--- src/rtl/if_fetch_unit_if.sv ---
// Fetch-stage bus bundle: instruction-memory request/response plus the decode-side handshake.
// The master side is the fetch unit; the slave side is memory plus decode.
interface if_fetch_unit_if #(
    parameter int unsigned ADDR_W = 32
);
    logic              imem_req_valid;
    logic              imem_req_ready;
    logic [ADDR_W-1:0] imem_addr;
    logic              imem_rsp_valid;
    logic [31:0]       imem_rsp_data;
    logic              out_valid;
    logic              out_ready;
    logic [ADDR_W-1:0] out_pc;
    logic [31:0]       out_instr;

    modport master (
        output imem_req_valid, imem_addr, out_valid, out_pc, out_instr,
        input  imem_req_ready, imem_rsp_valid, imem_rsp_data, out_ready
    );

    modport slave (
        input  imem_req_valid, imem_addr, out_valid, out_pc, out_instr,
        output imem_req_ready, imem_rsp_valid, imem_rsp_data, out_ready
    );
endinterface

--- src/rtl/if_fetch_unit.sv ---
// MIPS instruction-fetch stage: owns the PC, issues one imem request at a time, and drops stale responses.
// Define EXC_VECTOR_EN to add exc_req, a highest-priority redirect to 32'h8000_0180.
module if_fetch_unit #(
    parameter int unsigned          ADDR_W   = 32,
    parameter logic [ADDR_W-1:0]    RESET_PC = ADDR_W'(32'hBFC0_0000)
) (
    input  logic              clk,
    input  logic              rst_n,
    input  logic [1:0]        pc_src,
    input  logic [ADDR_W-1:0] branch_target,
    input  logic [ADDR_W-1:0] jump_target,
`ifdef EXC_VECTOR_EN
    input  logic              exc_req,
`endif
    if_fetch_unit_if.master   fbus
);
    typedef enum logic [1:0] {IDLE, REQ, WAIT, HOLD} state_e;

`ifdef EXC_VECTOR_EN
    localparam logic [ADDR_W-1:0] EXC_VEC = ADDR_W'(32'h8000_0180);
`endif

    state_e            state_q;
    logic [ADDR_W-1:0] pc_q, addr_q, out_pc_q;
    logic [31:0]       out_instr_q;
    logic              kill_q, req_vld_q, out_vld_q;

    logic              redir;
    logic [ADDR_W-1:0] tgt, pc_d, pc_inc;

    always_comb begin
        redir = 1'b0;
        tgt   = branch_target;
        case (pc_src)
            2'b01:   begin redir = 1'b1; tgt = branch_target; end
            2'b10:   begin redir = 1'b1; tgt = jump_target;   end
            default: ;
        endcase
`ifdef EXC_VECTOR_EN
        if (exc_req) begin
            redir = 1'b1;
            tgt   = EXC_VEC;
        end
`endif
    end

    assign pc_d   = redir ? tgt : pc_q;
    assign pc_inc = pc_q + ADDR_W'(4);

    always_ff @(posedge clk or negedge rst_n) begin
        if (!rst_n) begin
            state_q     <= IDLE;
            pc_q        <= RESET_PC;
            addr_q      <= RESET_PC;
            kill_q      <= 1'b0;
            req_vld_q   <= 1'b0;
            out_vld_q   <= 1'b0;
            out_pc_q    <= RESET_PC;
            out_instr_q <= '0;
        end else begin
            case (state_q)
                IDLE: begin
                    pc_q      <= pc_d;
                    addr_q    <= pc_d;
                    req_vld_q <= 1'b1;
                    state_q   <= REQ;
                end
                REQ: begin
                    // addr_q is frozen while pending; a redirect here makes the
                    // in-flight fetch stale, so mark its response for discard.
                    pc_q <= pc_d;
                    if (redir) kill_q <= 1'b1;
                    if (fbus.imem_req_ready) begin
                        req_vld_q <= 1'b0;
                        state_q   <= WAIT;
                    end
                end
                WAIT: begin
                    pc_q <= pc_d;
                    if (fbus.imem_rsp_valid && !kill_q && !redir) begin
                        out_instr_q <= fbus.imem_rsp_data;
                        out_pc_q    <= pc_q;
                        out_vld_q   <= 1'b1;
                        state_q     <= HOLD;
                    end else if (fbus.imem_rsp_valid) begin
                        kill_q    <= 1'b0;
                        addr_q    <= pc_d;
                        req_vld_q <= 1'b1;
                        state_q   <= REQ;
                    end else if (redir) begin
                        kill_q <= 1'b1;
                    end
                end
                HOLD: begin
                    // A redirect wins over the sequential PC even if decode consumes this cycle.
                    if (redir || fbus.out_ready) begin
                        pc_q      <= redir ? tgt : pc_inc;
                        addr_q    <= redir ? tgt : pc_inc;
                        out_vld_q <= 1'b0;
                        req_vld_q <= 1'b1;
                        state_q   <= REQ;
                    end
                end
                default: state_q <= IDLE;
            endcase
        end
    end

    assign fbus.imem_req_valid = req_vld_q;
    assign fbus.imem_addr      = addr_q;
    assign fbus.out_valid      = out_vld_q;
    assign fbus.out_pc         = out_pc_q;
    assign fbus.out_instr      = out_instr_q;
endmodule

--- src/flat_wrapper.sv ---
// flat-port wrapper written by rule: the top's interface ports become plain ports
module if_fetch_unit_flat 
#(
    parameter int unsigned          ADDR_W   = 32,
    parameter logic [ADDR_W-1:0]    RESET_PC = ADDR_W'(32'hBFC0_0000)
)
  (clk, rst_n, pc_src, branch_target, jump_target, fbus_imem_req_valid, fbus_imem_addr, fbus_out_valid, fbus_out_pc, fbus_out_instr, fbus_imem_req_ready, fbus_imem_rsp_valid, fbus_imem_rsp_data, fbus_out_ready);
  if_fetch_unit_if #(.ADDR_W(ADDR_W)) fbus_i ();
  input  logic clk;
  input  logic rst_n;
  input  logic [1:0] pc_src;
  input  logic [ADDR_W-1:0] branch_target;
  input  logic [ADDR_W-1:0] jump_target;
  output wire logic [$bits(fbus_i.imem_req_valid)-1:0] fbus_imem_req_valid;
  output wire logic [$bits(fbus_i.imem_addr)-1:0] fbus_imem_addr;
  output wire logic [$bits(fbus_i.out_valid)-1:0] fbus_out_valid;
  output wire logic [$bits(fbus_i.out_pc)-1:0] fbus_out_pc;
  output wire logic [$bits(fbus_i.out_instr)-1:0] fbus_out_instr;
  input wire logic [$bits(fbus_i.imem_req_ready)-1:0] fbus_imem_req_ready;
  input wire logic [$bits(fbus_i.imem_rsp_valid)-1:0] fbus_imem_rsp_valid;
  input wire logic [$bits(fbus_i.imem_rsp_data)-1:0] fbus_imem_rsp_data;
  input wire logic [$bits(fbus_i.out_ready)-1:0] fbus_out_ready;
  assign fbus_imem_req_valid = fbus_i.imem_req_valid;
  assign fbus_imem_addr = fbus_i.imem_addr;
  assign fbus_out_valid = fbus_i.out_valid;
  assign fbus_out_pc = fbus_i.out_pc;
  assign fbus_out_instr = fbus_i.out_instr;
  assign fbus_i.imem_req_ready = fbus_imem_req_ready;
  assign fbus_i.imem_rsp_valid = fbus_imem_rsp_valid;
  assign fbus_i.imem_rsp_data = fbus_imem_rsp_data;
  assign fbus_i.out_ready = fbus_out_ready;
  if_fetch_unit #(.ADDR_W(ADDR_W), .RESET_PC(RESET_PC)) u_core (.clk(clk), .rst_n(rst_n), .pc_src(pc_src), .branch_target(branch_target), .jump_target(jump_target), .fbus(fbus_i));
endmodule
--- config.mk ---
export PLATFORM = ihp-sg13g2
export DESIGN_NAME = if_fetch_unit_flat
export DESIGN_NICKNAME = d
export VERILOG_FILES = /design/src/rtl/if_fetch_unit_if.sv /design/src/rtl/if_fetch_unit.sv /design/src/flat_wrapper.sv
export SDC_FILE = /design/constraint.sdc
export NUM_CORES = 1
export LEC_CHECK = 0
export CORE_ASPECT_RATIO = 1.4
export CORE_MARGIN = 22
export CORE_UTILIZATION = 55
export CTS_CLUSTER_DIAMETER = 80
export DETAILED_ROUTE_END_ITERATION = 10
export DONT_BUFFER_PORTS = 1
export GPL_TIMING_DRIVEN = 0
export MAX_ROUTING_LAYER = Metal4
export PLACE_DENSITY = 0.79
export SLEW_MARGIN = 20
export SYNTH_ARGS = -nofsm -noshare
export SYNTH_HDL_FRONTEND = slang
export SYNTH_SLANG_ARGS = --single-unit
--- constraint.sdc ---
create_clock -name clk -period 1.69 [get_ports clk]
set_input_delay 0.169 -clock clk [delete_from_list [all_inputs] [get_ports clk]]
set_output_delay 0.169 -clock clk [all_outputs]
set_load 0.005 [all_outputs]
# Yosys cells after proc, flatten, opt, wreduce, memory -nomap -nowiden
# Index checks and enable logic that the tools add are counted.
word_totals:
  register_bits: 133
  input_bits: 103
classes:
  addsub: 1
  eq_ne: 11
  n_mux: 26
  n_reduce_logical: 17
op_table:
  columns: ["op", "n"]
  rows:
  - ["two-way mux 32 bit", 6]
  - ["one-hot mux 32 bit (3 select lines)", 1]
  - ["one-hot mux 32 bit (2 select lines)", 1]
  - ["adder 32 x 3 -> 32 bit (second input constant)", 1]
  - ["two-way mux 1 bit", 10]
  - ["two-way mux 2 bit", 4]
  - ["one-hot mux 2 bit (4 select lines)", 1]
  - ["AND reduction 4 bit", 2]
  - ["== test 2 bit (second input constant)", 3]
  - ["!= test 2 bit (second input constant)", 3]
  - ["AND reduction 3 bit", 2]
  - ["== test 2 x 1 -> 1 bit (second input constant)", 2]
  - ["!= test 2 x 1 -> 1 bit (second input constant)", 2]
  - ["one-hot mux 1 bit (2 select lines)", 2]
  - ["one-hot mux 1 bit (4 select lines)", 1]
  - ["AND reduction 2 bit", 2]
  - ["nonzero test 2 bit", 2]
  - ["!= test 3 x 2 -> 1 bit (second input constant)", 1]
  - ["nonzero test 3 bit", 1]
  - ["OR reduction 3 bit", 1]
  - ["logical AND 1 bit", 2]
  - ["zero test 1 bit", 2]
  - ["zero test 2 bit", 1]
  - ["OR reduction 2 bit", 1]
  - ["logical OR 1 bit", 1]

# Logic depth before layout (Yosys ltp)
# Gate-level depths: netlist of the first run.
logic_depth:
  depth_word: 7
  ltp_mapped: 9

# Least setup slack after synthesis of the first run
# No wires, ideal clock.
synth_timing:
  kind: "register to register"
  from: "register u_core.pc_q[10]"
  to: "register u_core.pc_q[31]"
  setup_time_ns: 0.129
  arrival_time_ns: 1.270
  required_ns: 1.561
  path_slack_ns: 0.291
  stages_incl_launch_ff: 9
  path_buffers: 2
  period_less_slack_ns: 1.399
  cell_sequence: "dfrbpq_1 > buf_8 > nand4_1 > nor4_2 > nand4_1 > buf_4 > nor4_2 > xnor2_1 > a21oi_1"
synth_between:
  elab_chain_len: 4
synth_lines:
  columns: ["item", "line_no", "source"]
  rows:
  - ["start: declaration", "if_fetch_unit.sv:24", "logic [ADDR_W-1:0] pc_q, addr_q, out_pc_q;"]
  - ["start signal: assignment", "if_fetch_unit.sv:63", "pc_q <= pc_d;"]
  - ["start signal: assignment", "if_fetch_unit.sv:71", "pc_q <= pc_d;"]
  - ["start signal: assignment", "if_fetch_unit.sv:79", "pc_q <= pc_d;"]
  - ["adder 32 x 3 -> 32 bit", "if_fetch_unit.sv:48", "assign pc_inc = pc_q + ADDR_W'(4);"]
  - ["two-way mux 32 bit", "if_fetch_unit.sv:97", "pc_q <= redir ? tgt : pc_inc;"]
  - ["two-way mux 32 bit", "if_fetch_unit.sv:96", "if (redir || fbus.out_ready) begin"]
  - ["one-hot mux 32 bit (2 select lines)", "if_fetch_unit.sv:61", "case (state_q)"]
# No other way between the ends. The select of a mux whose other input is x is not followed.
# A chain may end at the register's enable or synchronous reset.

# Final worst setup path of the first run
layout_timing:
  from: "input pc_src[1]"
  to: "register u_core.addr_q[20] (netlist: u_core.fbus.imem_addr[20])"
layout_between:
  elab_chain_len: 7
  elab_cells_between_ends: 17
  classes_between: "eq/ne (4); mux (8); reduce/logical (5)"
layout_lines:
  columns: ["item", "line_no", "source"]
  rows:
  - ["start: declaration", "flat_wrapper.sv:11", "input logic [1:0] pc_src;"]
  - ["== test 2 x 1 -> 1 bit / == test 2 bit (equally long branches)", "if_fetch_unit.sv:34", "case (pc_src)"]
  - ["OR reduction 2 bit (no line)", null, null]
  - ["two-way mux 1 bit", "if_fetch_unit.sv:34", null]
  - ["two-way mux 32 bit / zero test 1 bit (equally long branches)", "if_fetch_unit.sv:47, if_fetch_unit.sv:80", null]
  - ["two-way mux 32 bit / logical AND 1 bit (equally long branches)", "if_fetch_unit.sv:85, if_fetch_unit.sv:80", null]
  - ["two-way mux 32 bit / != test 2 bit (equally long branches)", null, null]
  - ["one-hot mux 32 bit (3 select lines) / AND reduction 4 bit (equally long branches)", null, null]
  - ["end signal: assignment", "if_fetch_unit.sv:64", "addr_q <= pc_d;"]
  - ["end signal: assignment", "if_fetch_unit.sv:87", "addr_q <= pc_d;"]
  - ["end signal: assignment", "if_fetch_unit.sv:98", "addr_q <= redir ? tgt : pc_inc;"]
  - ["end: declaration", "if_fetch_unit.sv:24", null]
# Several ways; a longest one is shown, not always the timed one. The select of a mux whose other input is x is not followed.

==> results.txt, run 1 <==
* Total Metal4 wirelength after detailed routing: 1.90 mm
- CP Buf/Inv Count: 6
- After synthesis the netlist holds a flip-flop and latch count of 133.
- Overall routing resource usage: 0.156
* Placer's final routability congestion estimate: 0.764
* Netlist cell types: 28
- Endpoint of the most critical register-to-register path: u_core.fbus.out_instr[30]
- Highest fanout seen on the critical path: 8
- Relative to the synthesized area, the layout overhead comes to 23.1%.
* Clock Skew: 0.00874 ns
* Count of final setup violators: 0
- Among the stages of the critical path, the cell type that occurs most often is buf_1.
- After routing the design area is 14700 µm².
- CTS clk-pin slew, worst paths: 0.02 ns
- Registers take 6520 µm².
- The max-slew violation count is 0.
* Number of fillers in the final layout: 984
- Via count of the first global-routing pass: 5640
* Fraction of layout cells with a size suffix above 1: 0.132
- The worst setup path is captured at a flop.
- Setup repair after global routing missed its margin: no
- The placed instances occupy a cell area of 12200 µm².
- Leaving out fill and tap cells, the most frequent cell in the layout is dfrbpq_1.
* Lkg Pwr: 549 nW
- CP startpoint kind: input port
* Insertion delay of the later-clocked pin in the worst-skew pair: 0.37 ns
* Final cell count without fillers: 811
- Detailed-placement wirelength estimate: 23.3 mm
- On the critical path, the stage with the largest delay is an instance of buf_1.
- Number of max-fanout violations in the final report: 1
- In the final layout, the multi-input gates occupy 4820 µm².
- The net count of the finished layout is 911.
* Die Outline Area: 36900 µm²
* Y dimension of the die: 219 µm
- Number of buffers added on ports: 0
* CTS root buf: buf_8
- Entering global routing, the biggest net connects 119 pins.
- In the routed design, unresolved DRC markers number 0.
- Number of cells after detailed placement: 698
- Routed vias/inst: 7.05
- For this configuration, the core starts out at a cell density of 0.554.
* Highest clock rate: 0.619 GHz
* Mean cell area of the mapped netlist: 18.1 µm²
- Number of instances in the synthesized netlist: 661
- The worst register-to-register path has a setup slack of 0.10 ns.
* Count of clock tree sinks: 133
* Bufs on Longest Clock Path: 3
- Metal2 Routed Length: 16.4 mm
- For this block, the routed nets add up to 31.5 mm of wire.
- In the final timing run, aggregate negative setup slack is 0 ns.
* Residual antenna-violating net count after detailed routing: 0
* CP Cell Sequence: buf_1, xor2_1, buf_2, buf_1, o21ai_1, a22oi_1, buf_1, buf_1, buf_1, mux2_1
* Number of DRC violations after detailed-routing iteration 0: 396
- For this run, the register share of the synthesized area comes to 0.544.
- Crit share post-route: 0.956
- At the end of the flow the core is filled with cells to 0.682.
* Width of the chip: 169 µm
- After detailed routing, the Metal3 layer carries 13.2 mm of wire.
- GRT Residual Overflow: 0
- Minimum hold slack: -0.0639 ns
- Tightest Pin Transition: 0.389 ns
- Subtracting the final worst setup slack from the clock period gives 1.62 ns.
- Summing every instance area after synthesis gives 12000 µm².
* Launching element of the worst setup path: pc_src[1]
- Tapcells inserted: 0
- The H-tree was split into 5 levels.
- Dividing the detail-routed wire length by the instance count gives 38.8 µm.
- Normalized max-slew margin: 0.845
- Pwr Density: 869 nW/µm²
* I/O pins: 201
- Number of core rows: 46
- Critical path arrival: 1.86 ns
* Commonest cells after routing, fill and taps aside: dfrbpq_1 (131), a21oi_1 (73), mux2_1 (69)
- Data required time of the worst path: 1.93 ns
- Count of endpoints failing hold in the final timing report: 20
- Ant diodes: 0
- Synth Warn #: 1
- In this design, the stage delay of the slowest critical-path cell is 0.25 ns.
- The checks that failed: hold timing, fanout limit.
* R2R cell count: 10
* Wire length of the first global-routing pass: 45.3 mm
* Net count after synthesis: 764
- Among cell families on the critical path, the largest total delay comes from buffers and inverters.
* Type of the worst setup path: input port to flop
- Across all layers, the routed design uses 5721 vias.
* Outcome: finished, violations left
- The worst-case IR drop observed on VDD is 0.0265 V.
- Number of iterations in the first detailed-routing pass: 5
- Core Box Area: 21600 µm²
- Clock tree from TritonCTS: done
- Total clock buffers created by CTS: 49
- Number of antenna violations at the first check in global routing: 0
* Reg2Reg Launch Point: u_core.state_q[0]
* Highest metal layer with signal wires: Metal4
* Worst min-delay path category: input port to asynchronous set/reset pin
* Number of max-cap violations: 0
==> report_power, final <==
group	internal (W)	total (W)	switching [W]
clock	0.00281	0.00397	0.00116
combinational	0.00106	0.00223	0.00116
sequential	0.00594	0.00662	0.000672
total	0.00981	0.0128	0.00299
==> final cells by class <==
| cell class | instances | area share |
|---|---|---|
| clock inverters | 5 | 0.00185 |
| flip-flops and latches | 133 | 0.442 |
| clock buffers | 49 | 0.102 |
| inverters | 42 | 0.0155 |
| multi-input cells | 436 | 0.327 |
| plain buffers | 49 | 0.0302 |
| repair buffers | 97 | 0.0808 |
==> logic make-up after synthesis <==
| family | synth area share |
|---|---|
| xor gates and xnor gates | 0.0388 |
| AOI/OAI and AO/OA | 0.134 |
| buffers and inverters | 0.0574 |
| and+or+nand+nor | 0.118 |
| muxes | 0.108 |
| DFF | 0.544 |
==> how the worst max path moves through the flow <==
stage,to,slack [ns],depth (start not counted)
finish,u_core.fbus.imem_addr[20],0.07,10
global route,u_core.fbus.out_instr[30],0.001,10
CTS,u_core.fbus.imem_addr[31],0.004,12
detailed placement,u_core.fbus.out_pc[19],-0.50,10
global placement,u_core.fbus.imem_addr[15],-0.07,7
floorplan,u_core.pc_q[31],0.29,8
==> flip-flops by register name, summed over array words and instances, names as in the netlist <==
register / cells
u_core.fbus.out_pc: 32
u_core.kill_q: 1
u_core.fbus.imem_req_valid: 1
u_core.state_q: 2
u_core.fbus.imem_addr: 32
u_core.fbus.out_valid: 1
u_core.fbus.out_instr: 32
u_core.pc_q: 32
==> synthesized netlist by cell type (all sizes together) <==
master	count	area, µm²
nor2b	6	54.4
nand3	14	127
dfrbpq	133	6520
nor4	8	109
mux2	71	1290
a22oi	22	239
and4	2	29.0
xnor2	22	319
a221oi	8	116
nand4	10	109
inv	42	229
nand2b	6	54.4
nand2	40	290
nor2	65	475
o21ai	53	481
xor2	10	145
nor3	11	99.8
and2	6	54.4
a21o	8	102
nand3b	1	12.7
a21oi	73	662
buf	50	459
==> worst reg2reg max path: stages, from the launching register on <==
cell	delay, ns
dfrbpq_1	0.18
buf_1	0.09
buf_2	0.12
nor2b_2	0.09
and4_1	0.18
buf_1	0.08
buf_2	0.10
buf_4	0.15
buf_2	0.13
buf_2	0.15
mux2_1	0.19
==> timing repair <==
| item | 4_1_cts | 5_1_grt |
|---|---|---|
| hold endpoints to repair | 58 | 0 |
| hold buffers | 43 | 0 |
| pin swaps | 7 | 8 |
| resized for setup | 16 | 21 |
| setup endpoints to repair | 85 | 75 |
| setup buffers | 7 | 7 |
==> per-stage QoR <==
step	total power, W	setup WS, ns
finish	0.0128	0.0739
CTS	0.0128	0.00419
global placement	0.00847	-0.0676
global route	0.0133	0.00130
detailed placement	0.00868	-0.500
floorplan	0.00781	0.291
==> routing by layer <==
| metal | global-route usage | up-vias |
|---|---|---|
| Metal5 | - | - |
| Metal4 | 0.00343 | 0 |
| Metal3 | 0.164 | 286 |
| Metal2 | 0.298 | 2747 |
| Metal1 | - | 2688 |
Power figures use the tool's default switching activity.
==> run 2: changes to the inputs <==
--- a/config.mk
+++ b/config.mk
@@ -5,10 +5,12 @@
 export SDC_FILE = /design/constraint.sdc
 export NUM_CORES = 1
 export LEC_CHECK = 0
+export ABC_AREA = 1
 export CORE_ASPECT_RATIO = 1.4
 export CORE_MARGIN = 22
 export CORE_UTILIZATION = 55
 export CTS_CLUSTER_DIAMETER = 80
+export CTS_CLUSTER_SIZE = 7
 export DETAILED_ROUTE_END_ITERATION = 10
 export DONT_BUFFER_PORTS = 1
 export GPL_TIMING_DRIVEN = 0
==> results.txt, run 2 <==
- Number of buffers added on ports: 0 (unchanged)
- The area share of the leading cell type in the synthesized netlist is 0.560 (was 0.544).
* Count of endpoints failing hold in the final timing report: 43 (was 20)
- The number of setup violations in the final report came to 0 (unchanged).
- The weighted congestion reported at the end of routability-driven placement came to 0.805 (was 0.764).
* Starting Density: 0.559 (was 0.554)
* Number of antenna violations at the first check in global routing: 0 (unchanged)
- The worst clock skew on the final layout came to 0.00530 ns (was 0.00874 ns).
* Worst min-delay path category: input port to asynchronous set/reset pin (unchanged)
* Number of core rows: 45 (was 46)
- Mean cell area of the mapped netlist: 16.7 µm² (was 18.1 µm²)
- Commonest cells after routing, fill and taps aside: nand2_1 (164), dfrbpq_1 (133), o21ai_1 (72) (was dfrbpq_1 (131), a21oi_1 (73), mux2_1 (69)).
- The number of buffers on the longest clock path was 3 (unchanged).
* Final #Nets: 930 (was 911)
* Number of iterations in the first detailed-routing pass: 5 (unchanged)
- Lkg Pwr: 535 nW (was 549 nW)
- The global-route total usage across every layer came to 0.154 (was 0.156).
- Critical path arrival: 1.80 ns (was 1.86 ns)
- Tightest Pin Transition: 0.270 ns (was 0.389 ns)
- Capturing element type of the critical path: flop (unchanged)
* Routed vias/inst: 6.76 (was 7.05)
- Violations in the final reports: hold timing, fanout limit (unchanged).
- The number of unique standard cell types used by synthesis was 25 (was 28).
* Worst vdd ir: 0.0232 V (was 0.0265 V)
- CTS root buf: buf_8 (unchanged)
- Residual antenna-violating net count after detailed routing: 0 (unchanged)
* Data required time of the worst path: 1.93 ns (about the same)
- The overflow left after global routing was 0 (unchanged).
* Count of clock tree sinks: 133 (unchanged)
- The number of nets produced by synthesis came to 800 (was 764).
* Total vias in the final route: 5607 (was 5721)
- I/O pins: 201 (unchanged)
* Width of the chip: 167 µm (was 169 µm)
- Synth Warn #: 1 (unchanged)
- The placed instance count is 728 (was 698).
- Commonest cells in the netlist: nand2_1 (164), dfrbpq_1 (133), o21ai_1 (72) (was dfrbpq_1 (133), a21oi_1 (73), mux2_1 (69))
- Clock tree from TritonCTS: done (unchanged)
- The final HPWL from detailed placement came to 22.7 mm (was 23.3 mm).
* Die Outline Area: 36100 µm² (was 36900 µm²)
* Number of instances in the synthesized netlist: 697 (was 661)
- Wire length of the first global-routing pass: 44.5 mm (was 45.3 mm)
- Leading cell type in the layout, fill and taps excluded: nand2_1 (was dfrbpq_1)
- Tapcells inserted: 0 (unchanged)
- Total length of routed wires: 30.1 mm (was 31.5 mm)
- The number of max-cap violations was 0 (unchanged).
- The synthesis-to-layout area growth came to 21.9% (was 23.1%).
* Final Max Slew Viols: 0 (unchanged)
- Library cell with the highest instance count after synthesis: nand2_1 (was dfrbpq_1)
- The critical setup path kind is flop to flop (was input port to flop).
* Crit path time final: 1.56 ns (was 1.62 ns)
- The share of synthesized area occupied by flip-flops and latches came to 0.560 (was 0.544).
- The cell type with the highest aggregate area in the netlist is dfrbpq_1 (unchanged).
- Number of register bits inferred by synthesis: 133 (unchanged)
- Predominant post-synthesis flop cell: dfrbpq_1 (unchanged)
- Total Metal4 wirelength after detailed routing: 1.90 mm (about the same)
- Final cell count without fillers: 830 (was 811)
* Y dimension of the die: 216 µm (was 219 µm)
* Crit share post-route: 0.921 (was 0.956)
* Core Box Area: 20800 µm² (was 21600 µm²)
- Insertion delay of the later-clocked pin in the worst-skew pair: 0.36 ns (was 0.37 ns)
- The largest fanout of any net on the critical path came to 8 (unchanged).
* Number of levels the H-tree was split into: 5 (unchanged)
* CTS clk-pin slew, worst paths: 0.03 ns (was 0.02 ns)
* Normalized max-slew margin: 0.892 (was 0.845)
- Minimum hold slack: -0.0593 ns (was -0.0639 ns)
- The number of buffers inserted during clock tree synthesis came to 49 (unchanged).
* Number of max-fanout violations in the final report: 1 (unchanged)
- The peak clock frequency supported by timing came to 0.642 GHz (was 0.619 GHz).
- The pin count of the biggest net entering global routing is 132 (was 119).
- Pwr Density: 942 nW/µm² (was 869 nW/µm²)
- The combined area of all synthesized cells was 11600 µm² (was 12000 µm²).
- The number of design rule violations left after detail routing is 0 (unchanged).
- Number of DRC violations after detailed-routing iteration 0: 402 (was 396)
- Routed length on Metal3: 13.7 mm (was 13.2 mm)
- The post-detailed-route wirelength per cell was 36.2 µm (was 38.8 µm).
- Metal2 Routed Length: 14.5 mm (was 16.4 mm)
- Final total power: 0.0133 W (was 0.0128 W)
- Largest cells by area after synthesis: dfrbpq_1 (56%), nand2_1 (10%), mux2_1 (8.0%) (was dfrbpq_1 (54%), mux2_1 (10%), a21oi_1 (5.5%))
- CP startpoint kind: flop (was input port)
- Fraction of layout cells with a size suffix above 1: 0.111 (was 0.132)
* Outcome: finished, violations left (unchanged)
* R2R cell count: 10 (unchanged)
* Ant diodes: 0 (unchanged)
* Via count of the first global-routing pass: 5724 (was 5640)
[run 2: timing repair]
| action | 4_1_cts | 5_1_grt |
|---|---|---|
| hold endpoints to repair | 43 | 8 |
| endpoints found under the setup margin | 31 | 23 |
| pin swaps | 0 | 2 |
| setup buffers | 0 | 1 |
| hold buffers | 45 | 2 |
| gates resized for setup | 4 | 0 |
[run 2: final cells by class]
cell class / instances / area [µm²]
buffer: 32 / 307
clock buffer: 49 / 1500
multi-input combinational: 460 / 4400
clock inverter: 5 / 27.2
fill: 937 / 6650
timing repair buffer: 79 / 1010
sequential: 133 / 6520
inverter: 72 / 410
[run 2: path summary, 6_finish.rpt]
check,startpoint,end,slack (ns)
max,u_core.state_q[1],u_core.fbus.imem_addr[8],0.13
min,rst_n,u_core.pc_q[29],-0.06
max reg2reg,u_core.state_q[1],u_core.fbus.imem_addr[8],0.13
min reg2reg,u_core.fbus.out_pc[28],u_core.fbus.out_pc[28],0.29
max in group asynchronous,rst_n,u_core.pc_q[26],1.17
min in group clk,branch_target[25],u_core.pc_q[25],0.01
[run 2: cells by family (layout without fill, tap and decap cells)]
group	Yosys count	after routing	synth area share
simple gates	289	289	0.198
flops	133	133	0.560
compound gates	118	118	0.0979
buf+inv	104	237	0.0616
mux	51	51	0.0796
xor+xnor	2	2	0.00250
[run 2: layer usage]
metal,part of all wire,track usage
Metal2,0.48,0.271
Metal4,0.063,0.00816
Metal5,0,-
Metal3,0.46,0.176
[run 2: power by group]
| group | internal [W] | switching [W] |
|---|---|---|
| Sequential | 0.00621 | 0.000747 |
| Combinational | 0.00111 | 0.00132 |
| Clock | 0.00281 | 0.00116 |
[run 2: metrics by stage]
| step | worst slack, ns | util | setup TNS (ns) | hold slack, ns | instance area (µm²) |
|---|---|---|---|---|---|
| 2_1_floorplan | 0.522 | - | 0 | 0.266 | 11600 |
| 4_1_cts | 0.00683 | 0.679 | 0 | 0.00433 | 14100 |
| 5_1_grt | -0.00929 | 0.681 | -0.00929 | 0.00160 | 14200 |
| 3_5_place_dp | -0.479 | 0.569 | -8.55 | 0.282 | 11900 |
| 6_report | 0.133 | 0.681 | 0 | -0.0593 | 14200 |
| 3_3_place_gp | 0.255 | 0.559 | 0 | 0.273 | 11600 |
[run 2: critical path: stages (launching register included)]
cell      delay [ns]
dfrbpq_1        0.19
nand2_2         0.06
nor2_2          0.07
nand2_1         0.04
buf_4           0.09
buf_2           0.14
nand2_2         0.08
nor2_2          0.15
buf_4           0.15
buf_1           0.24
mux2_1          0.22
==> run 3: changes to the inputs <==
--- a/config.mk
+++ b/config.mk
@@ -16,6 +16,7 @@
 export GPL_TIMING_DRIVEN = 0
 export MAX_ROUTING_LAYER = Metal4
 export PLACE_DENSITY = 0.79
+export RECOVER_POWER = 100
 export SLEW_MARGIN = 20
 export SYNTH_ARGS = -nofsm -noshare
 export SYNTH_HDL_FRONTEND = slang
==> results.txt, run 3 (synthesis results as in run 2) <==
- I/O pins: 201 (unchanged)
- The minimum period implied by the final worst setup slack was 1.56 ns (about the same).
- Commonest cells after routing, fill and taps aside: nand2_1 (164), dfrbpq_1 (133), inv_1 (72), o21ai_1 (72), buf_1 (53) (was nand2_1 (164), dfrbpq_1 (133), o21ai_1 (72))
* Count of endpoints failing hold in the final timing report: 44 (was 43)
* Number of core rows: 45 (unchanged)
- The smallest hold slack is -0.0603 ns (was -0.0593 ns).
- Clock tree from TritonCTS: done (unchanged)
- The sequential fraction of design power is 0.522 (was 0.521).
- Routed len/inst: 36.3 µm (was 36.2 µm)
- Residual antenna-violating net count after detailed routing: 0 (unchanged)
- Final cell count without fillers: 830 (unchanged)
- Die Outline Area: 36100 µm² (unchanged)
- The routing usage on Metal4 came to 0.00816 (unchanged).
- Normalized max-slew margin: 0.892 (about the same)
- The largest fanout of any net on the critical path is 8 (unchanged).
- Number of iterations in the first detailed-routing pass: 5 (unchanged)
- R2R cell count: 10 (unchanged)
* Number of max-fanout violations in the final report: 1 (unchanged)
- The sum of internal, switching and leakage power is 0.0133 W (about the same).
- Reg2Reg Launch Point: u_core.state_q[1] (unchanged)
- Violations in the final reports: hold timing, fanout limit (unchanged).
- The weighted congestion reported at the end of routability-driven placement is 0.805 (unchanged).
- The final HPWL from detailed placement came to 22.7 mm (unchanged).
- The busiest layer in global routing is Metal2 (unchanged).
* Final #Nets: 930 (unchanged)
- Area overhead of the layout relative to synthesis: 21.8% (was 21.9%)
- Critical path arrival: 1.80 ns (about the same)
- Routed vias/inst: 6.72 (was 6.76)
- Outcome: finished, violations left (unchanged)
- The number of antenna diodes came to 0 (unchanged).
- Crit share post-route: 0.925 (was 0.921)
* End of the critical path: u_core.fbus.imem_addr[8] (unchanged)
* Worst vdd ir: 0.0231 V (was 0.0232 V)
- The die height is 216 µm (unchanged).
* Tightest Pin Transition: 0.271 ns (was 0.270 ns)
- Number of DRC violations after detailed-routing iteration 0: 413 (was 402)
- The category of the worst setup path launch point was a flop (unchanged).
- Insertion delay of the later-clocked pin in the worst-skew pair: 0.36 ns (about the same)
* Starting Density: 0.559 (unchanged)
- The number of global-route vias before repair was 5724 (unchanged).
- The standby leakage power was 535 nW (about the same).
* Leading cell type in the layout, fill and taps excluded: nand2_1 (unchanged)
* Number of max-cap violations: 0 (unchanged)
- The critical setup path kind is flop to flop (unchanged).
* Metal3 demand-to-capacity share in global routing: 0.176 (unchanged)
* Fraction of layout cells with a size suffix above 1: 0.104 (was 0.111)
* Pwr Density: 942 nW/µm² (about the same)
* TNS Setup: 0 ns (unchanged)
- The total core area was 20800 µm² (unchanged).
* Highest clock rate: 0.640 GHz (was 0.642 GHz)
- Clock Skew: 0.00620 ns (was 0.00530 ns)
* Bufs on Longest Clock Path: 3 (unchanged)
- The endpoint class of the critical path was a flop (unchanged).
- Overall routing resource usage: 0.154 (unchanged)
- Number of cells after detailed placement: 728 (unchanged)
- The number of levels the H-tree was split into is 5 (unchanged).
* CTS root buf: buf_8 (unchanged)
- The via count of the routed design came to 5578 (was 5607).
- Sw power: 0.00322 W (about the same)
* Metal2 demand-to-capacity share in global routing: 0.271 (unchanged)
- Number of antenna violations at the first check in global routing: 0 (unchanged)
- Pin count of the biggest net entering global routing: 132 (unchanged)
- GRT Residual Overflow: 0 (unchanged)
- Worst min-delay path category: input port to asynchronous set/reset pin (unchanged)
- The worst setup path startpoint was u_core.state_q[1] (unchanged).
- Width of the chip: 167 µm (unchanged)
- Share of power burned in combinational logic: 0.181 (was 0.182)
- Residual DRC count: 0 (unchanged)
- Total length of routed wires: 30.1 mm (about the same)
- Share of total power consumed by net switching: 0.241 (about the same)
* Final Max Slew Viols: 0 (unchanged)
- Internal cell power: 0.0101 W (about the same)
- The clock share of power is 0.297 (about the same).
- The clock-pin slew on the worst setup and hold paths is 0.02 ns (was 0.03 ns).
* Number of buffers added on ports: 0 (unchanged)
* Total clock buffers created by CTS: 49 (unchanged)
- Register-to-register setup slack: 0.13 ns (about the same)
* Data required time of the worst path: 1.93 ns (about the same)
* Count of clock tree sinks: 133 (unchanged)
- Wire length of the first global-routing pass: 44.5 mm (unchanged)
* Count of final setup violators: 0 (unchanged)
- Endpoint of the most critical register-to-register path: u_core.fbus.imem_addr[8] (unchanged)
* Tapcells inserted: 0 (unchanged)
-- run 3: power by group through the flow --
stage / logic, W / clock network, W / registers (W)
final: 0.00242 / 0.00397 / 0.00696
after global routing: 0.00269 / 0.00412 / 0.00708
after CTS: 0.00240 / 0.00396 / 0.00697
after detailed placement: 0.00227 / 0 / 0.00699
after global placement: 0.00211 / 0 / 0.00695
after floorplan: 0.00169 / 0 / 0.00664
-- run 3: stage by stage --
| stage | cell area [µm²] | worst slack [ns] | hold WS [ns] | utilization |
|---|---|---|---|---|
| after floorplan | 11600 | 0.522 | 0.266 | - |
| after global placement | 11600 | 0.255 | 0.273 | 0.559 |
| after detailed placement | 11900 | -0.479 | 0.282 | 0.569 |
| after CTS | 14100 | 0.00683 | 0.00433 | 0.679 |
| after global routing | 14200 | -0.00929 | 0.00160 | 0.680 |
| final | 14200 | 0.127 | -0.0603 | 0.680 |
-- run 3: metal layers --
layer | vias up | wire [µm]
Metal1 | 2673 | -
Metal2 | 2653 | 14600
Metal3 | 252 | 13700
Metal4 | 0 | 1850
Metal5 | - | 0
-- run 3: layout make-up --
cell class / count / area [µm²]
fill: 942 / 6660
sequential: 133 / 6520
multi-input combinational: 460 / 4400
clock buffer: 49 / 1500
timing repair buffer: 79 / 1010
inverter: 72 / 408
buffer: 32 / 298
clock inverter: 5 / 27.2
-- run 3: critical path, stage by stage (launching register included) --
cell	delay (ns)
dfrbpq_1	0.19
nand2_2	0.06
nor2_2	0.07
nand2_1	0.04
buf_4	0.09
buf_2	0.14
nand2_2	0.09
nor2_2	0.15
buf_4	0.15
buf_1	0.23
mux2_1	0.22
-- run 3: what timing repair did --
action                                  CTS  global route
hold buffers                             45             2
endpoints found under the setup margin   31            23
setup buffers                             0             1
pin swaps                                 0             2
endpoints found under the hold margin    43             8
gates resized for setup                   4             0
-- run 3: worst min path at each step --
stage | from | endpoint | slack (ns) | cells past startpoint
floorplan | rst_n | u_core.fbus.imem_addr[0] | 0.27 | 0
global route | rst_n | u_core.fbus.imem_req_valid | 0.002 | 0
global placement | fbus_imem_req_ready | u_core.state_q[1] | 0.27 | 2
CTS | branch_target[29] | u_core.pc_q[29] | 0.004 | 3
finish | rst_n | u_core.state_q[0] | -0.06 | 0
detailed placement | u_core.fbus.out_pc[28] | u_core.fbus.out_pc[28] | 0.28 | 2
